[config.mk]
export PLATFORM = asap7
export DESIGN_NAME = btn_conditioner
export DESIGN_NICKNAME = d
export VERILOG_FILES = /design/src/rtl/vm_pkg.sv /design/src/rtl/btn_db_line.sv /design/src/rtl/btn_conditioner.sv
export SDC_FILE = /design/constraint.sdc
export NUM_CORES = 1
export LEC_CHECK = 0
export BUFFER_PORTS_ARGS = -buffer_cell BUFx3_ASAP7_75t_R
export CORE_MARGIN = 3
export CORE_UTILIZATION = 55
export CORNER = TC
export DETAILED_ROUTE_END_ITERATION = 8
export MAX_ROUTING_LAYER = M5
export PLACE_DENSITY = 0.75
export SKIP_CTS_REPAIR_TIMING = 1
export SYNTH_ARGS = -nofsm -noshare
export SYNTH_HDL_FRONTEND = slang
export SYNTH_HIERARCHICAL = 1
export SYNTH_MINIMUM_KEEP_SIZE = 0
export SYNTH_SLANG_ARGS = --single-unit
export TNS_END_PERCENT = 20
[constraint.sdc]
# times in ps, capacitances in fF
create_clock -name clk -period 190 [get_ports clk]
set_clock_uncertainty 5 [all_clocks]
set_input_delay 47.5 -clock clk [delete_from_list [all_inputs] [get_ports clk]]
set_output_delay 47.5 -clock clk [all_outputs]
set_load 5 [all_outputs]
[src/rtl/vm_pkg.sv]
`default_nettype none
// ============================================================================
// Module   : vm_pkg
// Purpose  : Shared definitions for the vending machine input datapath.
//            Input line count and the bit index of each physical line.
//            The downstream Boolean/selection logic uses the same indices, so
//            both sides stay in agreement.
// Contents :
//    N_IN_DEFAULT  number of conditioned input lines
//    IDX_A/B/C     bit position of each line inside an input vector
//    vm_in_t       packed vector holding one bit per input line
// Revision : 1.0 - initial release
// ============================================================================
package vm_pkg;

   localparam int N_IN_DEFAULT = 3;

   localparam int IDX_A = 0;
   localparam int IDX_B = 1;
   localparam int IDX_C = 2;

   typedef logic [N_IN_DEFAULT-1:0] vm_in_t;

   // Debounce counter width: enough bits to hold DB_CYCLES, and at least 1.
   function automatic int db_cnt_width(input int db_cycles);
      int w;
      w = $clog2(db_cycles + 1);
      if (w < 1) begin
         w = 1;
      end
      return w;
   endfunction

endpackage : vm_pkg
`default_nettype wire

[src/rtl/btn_db_line.sv]
`default_nettype none
// ============================================================================
// Module   : btn_db_line
// Purpose  : Conditions a single raw asynchronous button/sensor line.
//            Two-flop synchronizer, debounce counter that requires DB_CYCLES
//            consecutive disagreeing samples before the clean level flips, and
//            a registered rising-edge pulse.
//            Optional auto-repeat (macro BTN_AUTO_REPEAT_EN): while the clean
//            level stays high, rise_o re-fires every REPEAT_CYCLES cycles.
// Ports    :
//    clk        in   system clock, all state on the rising edge
//    rst_n      in   asynchronous active-low reset
//    raw_i      in   raw asynchronous line level
//    clean_o    out  debounced level (registered)
//    clean_d_o  out  next-state of clean_o, lets the parent register
//                    aggregate flags in the same cycle as clean_o
//    rise_o     out  one-cycle pulse aligned with clean_o going 0->1
//                    (plus auto-repeat pulses when enabled)
// Revision : 1.0 - initial release
// ============================================================================
module btn_db_line
   import vm_pkg::*;
#(
   parameter int DB_CYCLES     = 4,
   parameter int REPEAT_CYCLES = 16
) (
   input  logic clk,
   input  logic rst_n,
   input  logic raw_i,
   output logic clean_o,
   output logic clean_d_o,
   output logic rise_o
);

   localparam int              CNT_W      = db_cnt_width(DB_CYCLES);
   localparam logic [CNT_W-1:0] c_CNT_LAST = CNT_W'(DB_CYCLES - 1);
   localparam logic [CNT_W-1:0] c_CNT_ONE  = CNT_W'(1);

   // ------------------------------------------------------------------------
   // Synchronizer. sync1_q may be metastable; only sync2_q is used.
   // ------------------------------------------------------------------------
   logic sync1_q;
   logic sync2_q;

   always_ff @(posedge clk or negedge rst_n) begin
      if (!rst_n) begin
         sync1_q <= 1'b0;
         sync2_q <= 1'b0;
      end else begin
         sync1_q <= raw_i;
         sync2_q <= sync1_q;
      end
   end

   // ------------------------------------------------------------------------
   // Debounce. The counter records how many consecutive edges the
   // synchronized level has disagreed with the clean level; any agreement
   // restarts qualification from zero.
   // ------------------------------------------------------------------------
   logic [CNT_W-1:0] cnt_q;
   logic [CNT_W-1:0] cnt_d;
   logic             clean_q;
   logic             clean_d;

   always_comb begin
      cnt_d   = cnt_q;
      clean_d = clean_q;
      if (sync2_q == clean_q) begin
         cnt_d = '0;
      end else if (cnt_q == c_CNT_LAST) begin
         clean_d = sync2_q;
         cnt_d   = '0;
      end else begin
         cnt_d = cnt_q + c_CNT_ONE;
      end
   end

   logic w_rise_edge;
   assign w_rise_edge = clean_d & ~clean_q;

   // ------------------------------------------------------------------------
   // Pulse source: true rising edge, optionally OR'ed with auto-repeat.
   // ------------------------------------------------------------------------
   logic rise_d;

`ifdef BTN_AUTO_REPEAT_EN
   localparam logic [15:0] c_REP_LAST = 16'(REPEAT_CYCLES - 1);
   localparam logic [15:0] c_REP_ONE  = 16'd1;

   logic [15:0] rep_q;
   logic [15:0] rep_d;
   logic        w_rep_hit;

   // The counter only runs while the line stays high across an edge, so it
   // is zero on the 0->1 edge itself and zero whenever the line is low.
   always_comb begin
      rep_d     = '0;
      w_rep_hit = 1'b0;
      if (clean_q && clean_d) begin
         if (rep_q == c_REP_LAST) begin
            w_rep_hit = 1'b1;
         end else begin
            rep_d = rep_q + c_REP_ONE;
         end
      end
   end

   always_ff @(posedge clk or negedge rst_n) begin
      if (!rst_n) begin
         rep_q <= '0;
      end else begin
         rep_q <= rep_d;
      end
   end

   assign rise_d = w_rise_edge | w_rep_hit;
`else
   assign rise_d = w_rise_edge;
`endif

   logic rise_q;

   always_ff @(posedge clk or negedge rst_n) begin
      if (!rst_n) begin
         cnt_q   <= '0;
         clean_q <= 1'b0;
         rise_q  <= 1'b0;
      end else begin
         cnt_q   <= cnt_d;
         clean_q <= clean_d;
         rise_q  <= rise_d;
      end
   end

   assign clean_o   = clean_q;
   assign clean_d_o = clean_d;
   assign rise_o    = rise_q;

endmodule : btn_db_line
`default_nettype wire

[src/rtl/btn_conditioner.sv]
`default_nettype none
// ============================================================================
// Module   : btn_conditioner
// Purpose  : Input-conditioning stage ahead of the vending machine Boolean /
//            selection logic. Synchronizes and debounces N_IN raw lines
//            (bit 0 = A, bit 1 = B, bit 2 = C), presents clean levels, one-cycle
//            rising-edge pulses and a registered "any line active" flag.
//            Optional auto-repeat pulses: define BTN_AUTO_REPEAT_EN.
//            Ports are identical with and without the macro.
// Ports    :
//    clk         in   system clock, all state on the rising edge
//    rst_n       in   asynchronous active-low reset (release is synchronized
//                     by the surrounding reset tree)
//    raw_in      in   [N_IN] raw asynchronous levels
//    clean_out   out  [N_IN] debounced levels
//    rise_pulse  out  [N_IN] one-cycle 0->1 pulses (and auto-repeat)
//    any_active  out  OR of clean_out, registered alongside clean_out
// Revision : 1.0 - initial release
// ============================================================================
module btn_conditioner
   import vm_pkg::*;
#(
   parameter int N_IN          = N_IN_DEFAULT,
   parameter int DB_CYCLES     = 4,
   parameter int REPEAT_CYCLES = 16
) (
   input  logic            clk,
   input  logic            rst_n,
   input  logic [N_IN-1:0] raw_in,
   output logic [N_IN-1:0] clean_out,
   output logic [N_IN-1:0] rise_pulse,
   output logic            any_active
);

   logic [N_IN-1:0] w_clean;
   logic [N_IN-1:0] w_clean_next;
   logic [N_IN-1:0] w_rise;

   for (genvar gi = 0; gi < N_IN; gi++) begin : g_line
      btn_db_line #(
         .DB_CYCLES     (DB_CYCLES),
         .REPEAT_CYCLES (REPEAT_CYCLES)
      ) u_line (
         .clk       (clk),
         .rst_n     (rst_n),
         .raw_i     (raw_in[gi]),
         .clean_o   (w_clean[gi]),
         .clean_d_o (w_clean_next[gi]),
         .rise_o    (w_rise[gi])
      );
   end : g_line

   // Built from the next-state levels so the flag lands in the same cycle
   // as the clean_out bits it summarises.
   logic any_active_q;
   logic any_active_d;

   assign any_active_d = |w_clean_next;

   always_ff @(posedge clk or negedge rst_n) begin
      if (!rst_n) begin
         any_active_q <= 1'b0;
      end else begin
         any_active_q <= any_active_d;
      end
   end

   assign clean_out  = w_clean;
   assign rise_pulse = w_rise;
   assign any_active = any_active_q;

endmodule : btn_conditioner
`default_nettype wire
[asap7_excerpts/config.mk]
# From asap7/config.mk (excerpt)
# A value set with ?= is a default, which the design's own settings replace.
export DONT_USE_CELLS          = *x1p*_ASAP7* *xp*_ASAP7*
export DONT_USE_CELLS          += SDF* ICG*
export IO_PLACER_H             ?= M4
export IO_PLACER_V             ?= M5
export MIN_ROUTING_LAYER       ?= M2
export MIN_CLK_ROUTING_LAYER   ?= M4
export MAX_ROUTING_LAYER       ?= M7
[asap7_excerpts/tech.lef]
# From asap7/lef/asap7_tech_1x_201209.lef (excerpt)
LAYER M1
  TYPE ROUTING ;
  DIRECTION VERTICAL ;
  PITCH 0.036 ;
  WIDTH 0.018 ;
END M1
LAYER M2
  TYPE ROUTING ;
  DIRECTION HORIZONTAL ;
  WIDTH 0.018 ;
  PITCH 0.045 0.036 ;
END M2
LAYER M3
  TYPE ROUTING ;
  DIRECTION VERTICAL ;
  PITCH 0.036 ;
  WIDTH 0.018 ;
END M3
LAYER M4
  TYPE ROUTING ;
  DIRECTION HORIZONTAL ;
  PITCH 0.048 ;
  WIDTH 0.024 ;
END M4
LAYER M5
  TYPE ROUTING ;
  DIRECTION VERTICAL ;
  PITCH 0.048 ;
  WIDTH 0.024 ;
END M5
LAYER M6
  TYPE ROUTING ;
  DIRECTION HORIZONTAL ;
  PITCH 0.064 ;
  WIDTH 0.032 ;
END M6
LAYER M7
  TYPE ROUTING ;
  DIRECTION VERTICAL ;
  PITCH 0.064 ;
  WIDTH 0.032 ;
  TYPE ROUTING ;
  DIRECTION VERTICAL ;
END M7
# From asap7/lef/asap7sc7p5t_28_R_1x_220121a.lef (excerpt)
SITE asap7sc7p5t
  CLASS CORE ;
  SIZE 0.054 BY 0.270 ;
END asap7sc7p5t
[asap7_excerpts/setRC.tcl]
# From asap7/setRC.tcl (excerpt)
# Resistance in kohm and capacitance in fF, per um of wire. Final timing uses extracted values instead.
set_layer_rc -layer M2 -resistance 4.62311E-02 -capacitance 1.84542E-01
set_layer_rc -layer M3 -resistance 3.63251E-02 -capacitance 1.53955E-01
set_layer_rc -layer M4 -resistance 2.03083E-02 -capacitance 1.89434E-01
set_layer_rc -layer M5 -resistance 1.93005E-02 -capacitance 1.71593E-01
set_layer_rc -layer M6 -resistance 1.18619E-02 -capacitance 1.76146E-01
set_layer_rc -layer M7 -resistance 1.25311E-02 -capacitance 1.47030E-01
set_wire_rc -signal -resistance 3.23151E-02 -capacitance 1.73323E-01
set_wire_rc -clock -resistance 5.13971E-02 -capacitance 1.44549E-01
[asap7_excerpts/cells.lib]
/* Parts of the Liberty data used for synthesis and timing (excerpt, values as in the source). It
   holds, for a selection of cell families, the type with the most total area after synthesis of run
   1. Some cells of the worst setup path after layout of run 1 are included. Some of that path's
   arcs have their delay table, with only the index points near the path's slews and loads. All
   files have the units and conditions of the first. Other cells, attributes and tables are omitted.
   */
/* asap7/lib/NLDM/asap7sc7p5t_INVBUF_RVT_TT_nldm_220122.lib.gz */
library (asap7sc7p5t_INVBUF_RVT_TT_nldm_211120) {
  delay_model : table_lookup;
  capacitive_load_unit (1,ff);
  leakage_power_unit : "1pW";
  time_unit : "1ps";
  voltage_unit : "1V";
  nom_temperature : 25;
  nom_voltage : 0.7;
  operating_conditions (PVT_0P7V_25C) {
    process : 1;
    temperature : 25;
    voltage : 0.7;
  }
  lu_table_template (delay_template_7x7_x1) {
    variable_1 : input_net_transition;
    variable_2 : total_output_net_capacitance;
  }
  cell (BUFx6f_ASAP7_75t_R) {
    area : 0.1458;
    pin (Y) {
      direction : output;
      function : "A";
      timing () {
        related_pin : "A";
        timing_sense : positive_unate;
        timing_type : combinational;
        cell_rise (delay_template_7x7_x1) {
          index_1 ("5, 10, 20");
          index_2 ("2.88, 5.76");
          values ( \
            "14.6889, 17.1104", \
            "16.4199, 18.8364", \
            "19.7255, 22.1322" \
          );
        }
      }
    }
    pin (A) {
      direction : input;
      capacitance : 1.20287;
    }
  }
  cell (INVx1_ASAP7_75t_R) {
    area : 0.04374;
    leakage_power () {
      value : 51.1588;
    }
    pin (Y) {
      direction : output;
      function : "!A";
    }
    pin (A) {
      direction : input;
      capacitance : 0.619928;
    }
  }
  cell (INVx2_ASAP7_75t_R) {
    area : 0.05832;
    pin (Y) {
      direction : output;
      function : "!A";
      timing () {
        related_pin : "A";
        timing_sense : negative_unate;
        timing_type : combinational;
        cell_rise (delay_template_7x7_x1) {
          index_1 ("20, 40");
          index_2 ("1.44, 2.88");
          values ( \
            "11.0707, 14.8192", \
            "14.8689, 20.0835" \
          );
        }
      }
    }
    pin (A) {
      direction : input;
      capacitance : 1.19281;
    }
  }
}
/* asap7/lib/NLDM/asap7sc7p5t_SEQ_RVT_TT_nldm_220123.lib */
library (asap7sc7p5t_SEQ_RVT_TT_nldm_220123) {
  lu_table_template (delay_template_7x7) {
    variable_1 : input_net_transition;
    variable_2 : total_output_net_capacitance;
  }
  cell (DFFASRHQNx1_ASAP7_75t_R) {
    area : 0.37908;
    leakage_power () {
      value : 288.555;
    }
    pin (QN) {
      direction : output;
      function : "IQN";
      timing () {
        related_pin : "CLK";
        timing_sense : non_unate;
        timing_type : rising_edge;
        cell_fall (delay_template_7x7) {
          index_1 ("20, 40");
          index_2 ("2.88, 5.76");
          values ( \
            "72.3062, 85.7377", \
            "77.9739, 91.4094" \
          );
        }
      }
    }
    pin (CLK) {
      direction : input;
      capacitance : 0.462899;
    }
    pin (D) {
      direction : input;
      capacitance : 0.561679;
    }
    pin (RESETN) {
      direction : input;
      capacitance : 0.73979;
    }
    pin (SETN) {
      direction : input;
      capacitance : 1.07945;
    }
    ff (IQN,IQNN) {
      clear : "!SETN";
      clocked_on : "CLK";
      next_state : "!D";
      preset : "!RESETN";
    }
  }
}
/* asap7/lib/NLDM/asap7sc7p5t_SIMPLE_RVT_TT_nldm_211120.lib.gz */
library (asap7sc7p5t_SIMPLE_RVT_TT_nldm_211120) {
  cell (AND2x2_ASAP7_75t_R) {
    area : 0.08748;
    leakage_power () {
      value : 149.786;
    }
    pin (Y) {
      direction : output;
      function : "(A * B)";
    }
    pin (A) {
      direction : input;
      capacitance : 0.483326;
    }
    pin (B) {
      direction : input;
      capacitance : 0.526322;
    }
  }
  cell (XOR2x2_ASAP7_75t_R) {
    area : 0.16038;
    leakage_power () {
      value : 239.295;
    }
    pin (Y) {
      direction : output;
      function : "(A * !B) + (!A * B)";
    }
    pin (A) {
      direction : input;
      capacitance : 0.920837;
    }
    pin (B) {
      direction : input;
      capacitance : 0.972031;
    }
  }
}
Use of the excerpt's cells after synthesis of run 1 --
Instances and area:
- DFFASRHQNx1 | number 22, total area 8.340 um^2
- XOR2x2 | number 6, total area 0.962 um^2
- INVx1 | number 13, total area 0.569 um^2
- AND2x2 | number 6, total area 0.525 um^2
- INVx2 | number 3, total area 0.175 um^2
- types not in the excerpt (8) | number 23, total area 2.012 um^2
- total | number 73, total area 12.583 um^2

Cell delays on the worst setup path of the routed design of run 1 --
Extracted parasitics: loads include the wires, and delays are computed at the effective capacitance, not at the whole load.
Start of the path: path kind flip-flop to output port, clock arrival at the launching flip-flop 45.7 ps
Arcs:
- DFFASRHQNx1 | pins CLK to QN, edges rise to fall, input wire delay 0.0 ps, input slew 33.2 ps, load capacitance 2.91 fF, cell delay 75.9 ps, arrival at the output 121.6 ps
- INVx2 | pins A to Y, edges fall to rise, input wire delay 0.6 ps, input slew 38.9 ps, load capacitance 1.98 fF, cell delay 16.5 ps, arrival at the output 138.7 ps
- BUFx6f | pins A to Y, edges rise to rise, input wire delay 0.1 ps, input slew 19.0 ps, load capacitance 5.23 fF, cell delay 21.0 ps, arrival at the output 159.8 ps
At the end point: arrival time 160.6 ps, required time 137.5 ps, setup slack -23.1 ps

==> flow_metrics.py, run 1 <==
metrics = {
    "routing": {
        "post_drt_wl_per_cell_um": 1.265,
        "m3_length_um": 93,
        "wl_m2_um": 68,
        "top_layer_used": "M5",
        "drt-vias-per-instance": 4.898,
        "drt_iter0_drc": 15,
        "route.m4.wl_um": 21,
        "postRouteAntennaNets": 0,
        "first_pass_iters": 2,
        "vias": 720,
        "drc": 0,
        "totalWireLength_um": 186,
    },
    "pwr": {
        "clkPwrFrac_pct": 12.4,
        "leakage_uw": 0.01025,
        "power_density_nw_per_um2": 26380,
        "p_int_uw": 286.7,
        "sw_frac_of_total_pct": 34.04,
        "seqPwrFrac_pct": 40.6,
        "combPwrFrac_pct": 47.1,
        "p_sw_uw": 147.9,
        "max-vdd-ir-drop_mv": 9.268,
    },
    "floorplan": {
        "die_x_um": 10.78,
        "die_h_um": 10.78,
        "start_util_pct": 61.29,
        "core_area_um2": 20.53,
        "pin_count": 12,
        "die-area_um2": 116.3,
        "row_count": 16,
    },
    "cells_and_area": {
        "diodes": 0,
        "finalNetCount": 122,
        "fin_area_um2": 16.48,
        "fillers": 104,
        "layout-drive-gt1-share_pct": 39.13,
        "area_growth_pct": 30.93,
    },
    "critical_path": {
        "cp.arrival_ps": 161,
        "reg2reg_depth": 4,
        "r2r_end": "any_active$_DFF_PN0_",
        "crit_path_max_incr_delay_ps": 76,
        "r2r_slack_ps": 5,
        "r2r_start": "g_line[0].u_line/cnt_q[1]$_DFF_PN0_",
        "cp_cell_sequence": "INVx2 -> BUFx6f",
        "cp-start-kind": "flip-flop",
        "critical_path.max_fanout": 3,
        "crit_start": "g_line[1].u_line/clean_o$_DFF_PN0_",
        "crit_type": "flip-flop to primary output",
        "slowest_stage": "DFFASRHQNx1",
        "endpoint_kind": "primary output",
        "cp.required_ps": 138,
    },
    "sta": {
        "rsz0062_at_grt": "true",
        "tightest_slew_ps": 66.16,
        "setup_slack_ps": -23.14,
        "hold_viol": 0,
        "setup_viol": 7,
        "max_freq_ghz": 4.692,
        "period_share_pct": 112.2,
        "fin_tns_setup_ps": -78.06,
        "drv_slew": 0,
        "finalCriticalPeriod_ps": 213.1,
        "slew_headroom_pct": 79.32,
    },
    "placed_design": {
        "port_buffers": 11,
        "dpl.hpwl_um": 143.9,
        "place_area_um2": 15.53,
        "place_congestion": 0.4714,
    },
    "worst_hold_path": {
        "hold_path_class": "input port to flip-flop",
        "hold_end": "g_line[1].u_line/sync1_q$_DFF_PN0_",
        "hold_depth": 2,
        "hp-start": "raw_in[1]",
    },
    "global_route": {
        "grtUsageTotal_pct": 2.663,
        "grt_pass1_vias": 700,
        "grt_pass1_wl_um": 303,
        "grt_overflow": 0,
        "grt_max_degree": 23,
    },
    "clocking": {
        "cts_buffers": 3,
        "cts_max_path_buffers": 2,
        "cts_tree": "done",
        "clkTransAtPathRegs_ps": 34,
        "cts_root_buf": "BUFx2",
        "cts.sinks": 22,
        "h-tree-depth": 1,
        "clock_latency_ps": 46,
    },
    "synthesis": {
        "avgSynthCellArea_um2": 0.1724,
        "yosysTopAreaCell": "DFFASRHQNx1",
        "syn-instance-count": 73,
        "ys.flop_type": "DFFASRHQNx1",
        "yosysMostFrequentCell": "DFFASRHQNx1",
        "ys_types": 13,
        "async_reset_ff_share_pct": 100.0,
        "synth_warnings": 35,
        "yosys-top-cells-area": "DFFASRHQNx1 (66%), XOR2x2 (7.6%), INVx1 (4.5%)",
        "synth_common_cells": "DFFASRHQNx1 (22), INVx1 (13), AND2x2 (6), XOR2x2 (6), TIEHIx1 (4)",
        "ys_seq_area_share_pct": 66.28,
        "syn_area_um2": 12.58,
        "ys_ff_latch": 22,
        "synth_top_area_share_pct": 66.28,
    },
    "status": {
        "status": "finished, violations left",
        "violations": "negative setup slack",
    },
    "run": {
        "drv_cap": 0,
    },
}
[critical path: cells and delay by family (launching register included)]
| kind | cells | cell delay, ps |
|---|---|---|
| buf+inv | 2 | 38 |
| flops | 1 | 76 |
[power groups by stage]
| stage | registers [uW] | clock network (uW) | logic [uW] |
|---|---|---|---|
| 2_1_floorplan | 183 | 0 | 128 |
| 3_3_place_gp | 181 | 0 | 175 |
| 3_5_place_dp | 183 | 0 | 177 |
| 4_1_cts | 179 | 54.0 | 178 |
| 5_1_grt | 179 | 57.8 | 214 |
| 6_report | 176 | 53.8 | 205 |
[layout by cell type, fill, tap and decap left out]
cell type and count:
AO21x1 3, BUFx2 7, DFFASRHQNx1 22, INVx2 3, BUFx3 14, OR3x1 1, XOR2x2 6, INVx1 13
NAND2x1 3, BUFx6f 3, NOR2x1 3, AND2x2 6, OA21x2 3, TIEHIx1 22, AND4x1 3, OA211x2 3
[registers in the layout (all words and copies together) (netlist names)]
signal,flops
g_line.u_line/cnt_q,9
g_line.u_line/clean_o,3
g_line.u_line/rise_o,3
g_line.u_line/sync1_q,3
g_line.u_line/sync2_q,3
any_active,1
[worst max path at each step]
stage,end,slack [ps],depth (start not counted)
detailed placement,any_active$_DFF_PN0_,12,4
floorplan,any_active$_DFF_PN0_,17,4
global placement,any_active$_DFF_PN0_,15,4
CTS,clean_out[1],-28,2
global route,clean_out[1],-30,2
finish,clean_out[1],-23,2
[final cells by class]
| class | instances | area, um2 | share of cell area (%) |
|---|---|---|---|
| clock buffers | 3 | 0.2187 | 1.327 |
| inverters | 16 | 0.7436 | 4.513 |
| multi-input cells | 31 | 3.324 | 20.18 |
| flip-flops and latches | 22 | 8.340 | 50.62 |
| well taps | 32 | 0.9331 | 5.664 |
| tie cells | 22 | 0.9623 | 5.841 |
| repair buffers | 21 | 1.954 | 11.86 |
[metal layers]
layer	global-route usage, %	up-vias
M7	-	-
M4	1.514	7
M1	-	280
M3	3.830	22
M2	4.062	411
M6	-	0
M5	0.6390	0
[stage by stage]
step	instances	hold slack, ps	total power [uW]	utilization, %	worst slack (ps)
floorplan	91	21.34	311.1	-	17.24
global placement	137	41.75	356.0	75.64	14.55
detailed placement	137	42.55	359.4	75.64	12.18
CTS	140	-10.86	410.4	76.70	-27.74
global route	147	4.364	451.1	80.26	-30.43
finish	147	6.503	434.6	80.26	-23.14
[kinds of logic after synthesis]
family                 synth area share (%)
AO/OA/AOI/OAI                         7.300
XOR/XNOR                              7.648
buffers and inverters                 5.910
flip-flops                            66.28
other                                 1.390
AND/OR/NAND/NOR                       11.47
No activity file was read; power rests on OpenSTA's default activity.
==> inputs of run 2 (changes only) <==
--- a/config.mk
+++ b/config.mk
@@ -7,15 +7,13 @@
 export LEC_CHECK = 0
 export BUFFER_PORTS_ARGS = -buffer_cell BUFx3_ASAP7_75t_R
 export CORE_MARGIN = 3
-export CORE_UTILIZATION = 55
+export CORE_UTILIZATION = 56
 export CORNER = TC
 export DETAILED_ROUTE_END_ITERATION = 8
 export MAX_ROUTING_LAYER = M5
-export PLACE_DENSITY = 0.75
+export PLACE_DENSITY = 0.76
 export SKIP_CTS_REPAIR_TIMING = 1
 export SYNTH_ARGS = -nofsm -noshare
 export SYNTH_HDL_FRONTEND = slang
-export SYNTH_HIERARCHICAL = 1
-export SYNTH_MINIMUM_KEEP_SIZE = 0
 export SYNTH_SLANG_ARGS = --single-unit
 export TNS_END_PERCENT = 20
==> run 2 against run 1 <==
  * The flow still finishes with violations (negative setup slack)
  * Via count decreased by 1.9%
  * Combinational power fell by 9%
  * Critical path depth unchanged
  * Flip-flop and latch count unchanged
  * Synthesized area grew 3.5%
  * Design area grew 0.27%
  * Routed wire length decreased by 2.7%
  * Worst hold slack got worse by 2.3 ps
  * Die area increased by 0.71%
  * Critical path type unchanged
==> flow_metrics.py, run 2 <==
metrics = {
    "status": {
        "status": "finished, violations left",
        "violations": "negative setup slack",
    },
    "synthesis": {
        "synth_top_area_share_pct": 64.05,
        "syn-instance-count": 76,
        "yosysTopAreaCell": "DFFASRHQNx1",
        "avgSynthCellArea_um2": 0.1713,
        "synth_warnings": 1,
        "ys_ff_latch": 22,
        "async_reset_ff_share_pct": 100.0,
        "syn_area_um2": 13.02,
        "ys.flop_type": "DFFASRHQNx1",
        "ys_seq_area_share_pct": 64.05,
        "yosys-top-cells-area": "DFFASRHQNx1 (64%), XOR2x2 (7.4%), AND2x2 (6.0%)",
        "yosysMostFrequentCell": "DFFASRHQNx1",
        "synth_common_cells": "DFFASRHQNx1 (22), INVx1 (10), AND2x2 (9)",
        "ys_types": 13,
    },
    "routing": {
        "postRouteAntennaNets": 0,
        "post_drt_wl_per_cell_um": 1.248,
        "route.m4.wl_um": 25,
        "drc": 0,
        "totalWireLength_um": 181,
        "drt_iter0_drc": 8,
        "m3_length_um": 84,
        "vias": 706,
        "drt-vias-per-instance": 4.869,
        "first_pass_iters": 2,
        "wl_m2_um": 66,
    },
    "sta": {
        "hold_viol": 0,
        "hold_ws_ps": 4.234,
        "fin_tns_setup_ps": -84.09,
        "setup_viol": 7,
        "rsz0062_at_grt": "true",
        "slew_headroom_pct": 80.41,
        "tightest_slew_ps": 62.69,
        "max_freq_ghz": 4.678,
        "drv_slew": 0,
        "setup_slack_ps": -23.77,
        "finalCriticalPeriod_ps": 213.8,
        "period_share_pct": 112.5,
    },
    "clocking": {
        "cts_root_buf": "BUFx2",
        "h-tree-depth": 1,
        "cts.sinks": 22,
        "clock_latency_ps": 47,
        "clkTransAtPathRegs_ps": 37,
        "cts_tree": "done",
        "cts_buffers": 3,
        "cts_max_path_buffers": 2,
    },
    "placed_design": {
        "place_congestion": 0.4976,
        "dp.cells": 134,
        "dpl.hpwl_um": 147,
        "port_buffers": 11,
    },
    "global_route": {
        "grt_overflow": 0,
        "grt_max_degree": 23,
        "grt_pass1_vias": 666,
        "grtUsageTotal_pct": 2.660,
        "grt_pass1_wl_um": 305,
    },
    "worst_hold_path": {
        "hold_depth": 2,
        "hold_path_class": "input port to flip-flop",
        "hp-start": "raw_in[1]",
        "hold_end": "g_line[1].u_line.sync1_q$_DFF_PN0_",
    },
    "floorplan": {
        "pin_count": 12,
        "row_count": 16,
        "die-area_um2": 117.1,
        "start_util_pct": 63.42,
        "core_area_um2": 20.53,
        "die_h_um": 10.82,
        "die_x_um": 10.82,
    },
    "pwr": {
        "power_density_nw_per_um2": 26840,
        "leakage_uw": 0.01017,
        "max-vdd-ir-drop_mv": 12.26,
        "seqPwrFrac_pct": 41.4,
        "combPwrFrac_pct": 41.9,
        "p_int_uw": 294.9,
        "clkPwrFrac_pct": 16.6,
        "sw_frac_of_total_pct": 33.50,
        "p_sw_uw": 148.5,
    },
    "critical_path": {
        "cp.arrival_ps": 161,
        "r2r_start": "g_line[2].u_line.clean_o$_DFF_PN0_",
        "cp.required_ps": 138,
        "endpoint_kind": "primary output",
        "cp-start-kind": "flip-flop",
        "crit_type": "flip-flop to primary output",
        "r2r_end": "g_line[2].u_line.cnt_q[2]$_DFF_PN0_",
        "reg2reg_depth": 3,
        "r2r_slack_ps": 6,
        "critical_path.max_fanout": 3,
    },
    "cells_and_area": {
        "finish.utilization_pct": 80.47,
        "layout-drive-gt1-share_pct": 41.59,
        "fin_cells": 145,
        "diodes": 0,
        "final_cell_mix": "DFFASRHQNx1 (22), TIEHIx1 (22), BUFx3 (11), INVx1 (10), AND2x2 (9)",
        "finalNetCount": 119,
        "area_growth_pct": 26.87,
        "regArea_um2": 8.340,
        "largest_reg_flops": 9,
        "fillers": 104,
        "multi_input_area_um2": 3.412,
        "regMostFlops": "g_line.u_line.cnt_q",
    },
    "run": {
        "drv_cap": 0,
    },
}
==> run 2: cell type report <==
| class | instances | share of cell area, % |
|---|---|---|
| Multi-Input combinational cell | 31 | 20.65 |
| Inverter | 16 | 4.766 |
| Timing Repair Buffer | 18 | 10.24 |
| Tie cell | 22 | 5.825 |
| Clock buffer | 4 | 2.383 |
| Sequential cell | 22 | 50.49 |
| Tap cell | 32 | 5.649 |
==> run 2: how the worst max path moves through the flow <==
| stage | startpoint | end | slack (ps) | cells past startpoint |
|---|---|---|---|---|
| 6_report | g_line[1].u_line.clean_o$_DFF_PN0_ | clean_out[1] | -24 | 2 |
| 3_5_place_dp | g_line[0].u_line.cnt_q[0]$_DFF_PN0_ | any_active$_DFF_PN0_ | 17 | 2 |
| 5_1_grt | g_line[1].u_line.clean_o$_DFF_PN0_ | clean_out[1] | -31 | 2 |
| 4_1_cts | g_line[1].u_line.clean_o$_DFF_PN0_ | clean_out[1] | -29 | 2 |
| 2_1_floorplan | g_line[0].u_line.cnt_q[0]$_DFF_PN0_ | any_active$_DFF_PN0_ | 21 | 2 |
| 3_3_place_gp | g_line[0].u_line.cnt_q[0]$_DFF_PN0_ | any_active$_DFF_PN0_ | 19 | 2 |
==> run 2: worst max-delay path, stage by stage, from the launching register on <==
cell and delay, ps:
DFFASRHQNx1 76, INVx2 16, BUFx6f 21
==> run 2: stage by stage <==
step / cell area [um2] / power (uW) / setup WS [ps]
final: 16.52 / 443.4 / -23.77
after global routing: 16.52 / 459.7 / -30.68
after CTS: 15.79 / 420.2 / -28.92
after detailed placement: 15.40 / 349.3 / 17.29
after global placement: 15.40 / 346.8 / 18.99
after floorplan: 13.94 / 323.6 / 20.76
==> run 2: cells by family after synthesis <==
logic type | count (synthesis) | synth area share [%]
other | 1 | 0.3359
and+or+nand+nor | 18 | 12.77
AOI/OAI and AO/OA | 7 | 6.047
buffers and inverters | 22 | 9.406
DFF | 22 | 64.05
xor gates and xnor gates | 6 | 7.391
==> run 2: power by group through the flow <==
stage	Clock, uW	Combinational (uW)	Sequential [uW]
finish	73.7	186	184
CTS	74.3	159	187
global placement	0	158	189
detailed placement	0	159	191
global route	78.5	195	186
floorplan	0	137	187
==> run 2: layer usage <==
metal / up-vias / track usage (%) / share of wire, %
M7: - / - / 0
M2: 391 / 4.369 / 36
M1: 281 / - / -
M3: 30 / 3.521 / 46
M4: 4 / 1.444 / 14
M5: 0 / 0.7455 / 1.7
M6: 0 / - / 0
==> inputs of run 3 (changes only) <==
--- a/config.mk
+++ b/config.mk
@@ -6,7 +6,6 @@
 export NUM_CORES = 1
 export LEC_CHECK = 0
 export BUFFER_PORTS_ARGS = -buffer_cell BUFx3_ASAP7_75t_R
-export CORE_MARGIN = 3
 export CORE_UTILIZATION = 56
 export CORNER = TC
 export DETAILED_ROUTE_END_ITERATION = 8
==> run 3 against run 2 <==
  * The flow still finishes with violations (negative setup slack)
  * Worst setup slack worse by 1.9 ps
  * Register-to-register slack better by 3 ps
  * Routed wire length down 13%
  * Global-route usage up 3.9 points
  * Sequential power about the same
  * Fmax down 0.87%
  * Non-clock buffer count up 1
  * Cell count up 2.1%
  * Largest power group unchanged
==> flow_metrics.py, run 3 (synthesis gave the netlist of run 2 again) <==
metrics = {
    "sta": {
        "setup_slack_ps": -25.65,
        "fin_tns_setup_ps": -83.66,
        "finalCriticalPeriod_ps": 215.6,
        "rsz0062_at_grt": "true",
        "max_freq_ghz": 4.637,
        "slew_headroom_pct": 80.39,
        "hold_viol": 0,
        "drv_slew": 0,
        "tightest_slew_ps": 62.75,
        "hold_ws_ps": 4.182,
        "setup_viol": 7,
        "period_share_pct": 113.5,
    },
    "floorplan": {
        "die-area_um2": 46.53,
        "start_util_pct": 59.69,
        "core_area_um2": 21.81,
        "die_x_um": 6.821,
        "row_count": 17,
        "die_h_um": 6.821,
        "pin_count": 12,
    },
    "routing": {
        "vias": 736,
        "drt_iter0_drc": 13,
        "drt-vias-per-instance": 4.973,
        "totalWireLength_um": 158,
        "first_pass_iters": 4,
        "drc": 0,
        "post_drt_wl_per_cell_um": 1.068,
        "postRouteAntennaNets": 0,
    },
    "placed_design": {
        "port_buffers": 11,
        "place_congestion": 0.5203,
        "dpl.hpwl_um": 121.9,
    },
    "critical_path": {
        "crit_path_max_incr_delay_ps": 77,
        "slowest_stage": "DFFASRHQNx1",
        "endpoint_kind": "primary output",
        "critPathTopFamily": "flip-flops",
        "critical_path.max_fanout": 3,
        "r2r_end": "any_active$_DFF_PN0_",
        "reg2reg_depth": 4,
        "cp.arrival_ps": 163,
        "crit_buf_inv": 2,
        "cp_cell_sequence": "INVx2 -> BUFx6f",
        "worst-path-stages": 2,
        "cp-start-kind": "flip-flop",
        "cp.required_ps": 138,
        "crit_type": "flip-flop to primary output",
        "r2r_start": "g_line[2].u_line.clean_o$_DFF_PN0_",
        "r2r_slack_ps": 9,
    },
    "global_route": {
        "grt_pass1_vias": 657,
        "grt_overflow": 0,
        "grt_pass1_wl_um": 271,
        "grt_max_degree": 23,
        "grtUsageTotal_pct": 6.513,
    },
    "clocking": {
        "cts_buffers": 3,
        "cts_max_path_buffers": 2,
        "clock_latency_ps": 47,
        "clkTransAtPathRegs_ps": 36,
        "cts_tree": "done",
        "cts_root_buf": "BUFx2",
        "h-tree-depth": 1,
        "cts.sinks": 22,
    },
    "run": {
        "drv_cap": 0,
    },
    "worst_hold_path": {
        "hold_depth": 2,
        "hp-start": "raw_in[1]",
        "hold_end": "g_line[1].u_line.sync1_q$_DFF_PN0_",
        "hold_path_class": "input port to flip-flop",
    },
    "pwr": {
        "max-vdd-ir-drop_mv": 10.02,
        "leakage_uw": 0.01024,
        "power_density_nw_per_um2": 26720,
    },
    "cells_and_area": {
        "finalNetCount": 120,
        "area_growth_pct": 27.88,
        "regMostFlops": "g_line.u_line.cnt_q",
        "largest_reg_flops": 9,
        "diodes": 0,
        "layout-drive-gt1-share_pct": 42.11,
        "final_cell_mix": "DFFASRHQNx1 (22), TIEHIx1 (22), BUFx3 (11), INVx1 (10), AND2x2 (9)",
    },
    "status": {
        "violations": "negative setup slack",
        "status": "finished, violations left",
    },
}
run 3: cell count changes in the layout (fill, tap and decap cells not counted):
cell / change
BUFx2: +1
run 3: per-stage QoR:
stage / total power, uW / utilization (%) / instances / setup slack (ps) / cell area (um2)
global placement: 345.0 / 70.86 / 136 / 18.80 / 15.45
global route: 459.4 / 76.34 / 148 / -32.72 / 16.65
floorplan: 323.6 / - / 97 / 20.76 / 13.94
detailed placement: 348.8 / 70.86 / 136 / 17.44 / 15.45
finish: 445.0 / 76.34 / 148 / -25.65 / 16.65
CTS: 419.6 / 72.66 / 140 / -28.46 / 15.85
run 3: how the worst max path moves through the flow:
stage                           end                                start  slack, ps
2_1_floorplan  any_active$_DFF_PN0_  g_line[0].u_line.cnt_q[0]$_DFF_PN0_         21
3_3_place_gp   any_active$_DFF_PN0_  g_line[0].u_line.cnt_q[0]$_DFF_PN0_         19
3_5_place_dp   any_active$_DFF_PN0_  g_line[0].u_line.cnt_q[0]$_DFF_PN0_         17
4_1_cts                clean_out[2]   g_line[2].u_line.clean_o$_DFF_PN0_        -28
5_1_grt                clean_out[2]   g_line[2].u_line.clean_o$_DFF_PN0_        -33
6_report               clean_out[2]   g_line[2].u_line.clean_o$_DFF_PN0_        -26
run 3: report_power, final:
part / internal, uW / switching [uW] / total [uW] / leakage [uW]
Combinational: 110 / 77.5 / 188 / 0.00612
Sequential: 151 / 32.3 / 183 / 0.00367
Clock: 34.0 / 40.0 / 74.0 / 0.000443
run 3: layout make-up:
type	count	area [um2]
flip-flops and latches	22	8.340
fillers	109	5.161
multi-input cells	31	3.412
repair buffers	19	1.764
well taps	34	0.9914
tie cells	22	0.9623
inverters	16	0.7873
clock buffers	4	0.3937
run 3: routing by layer:
metal | wire length, um | track usage, %
M7 | 0 | -
M6 | 0 | -
M5 | 5 | 2.829
M4 | 14 | 2.002
M3 | 79 | 9.600
M2 | 59 | 10.35
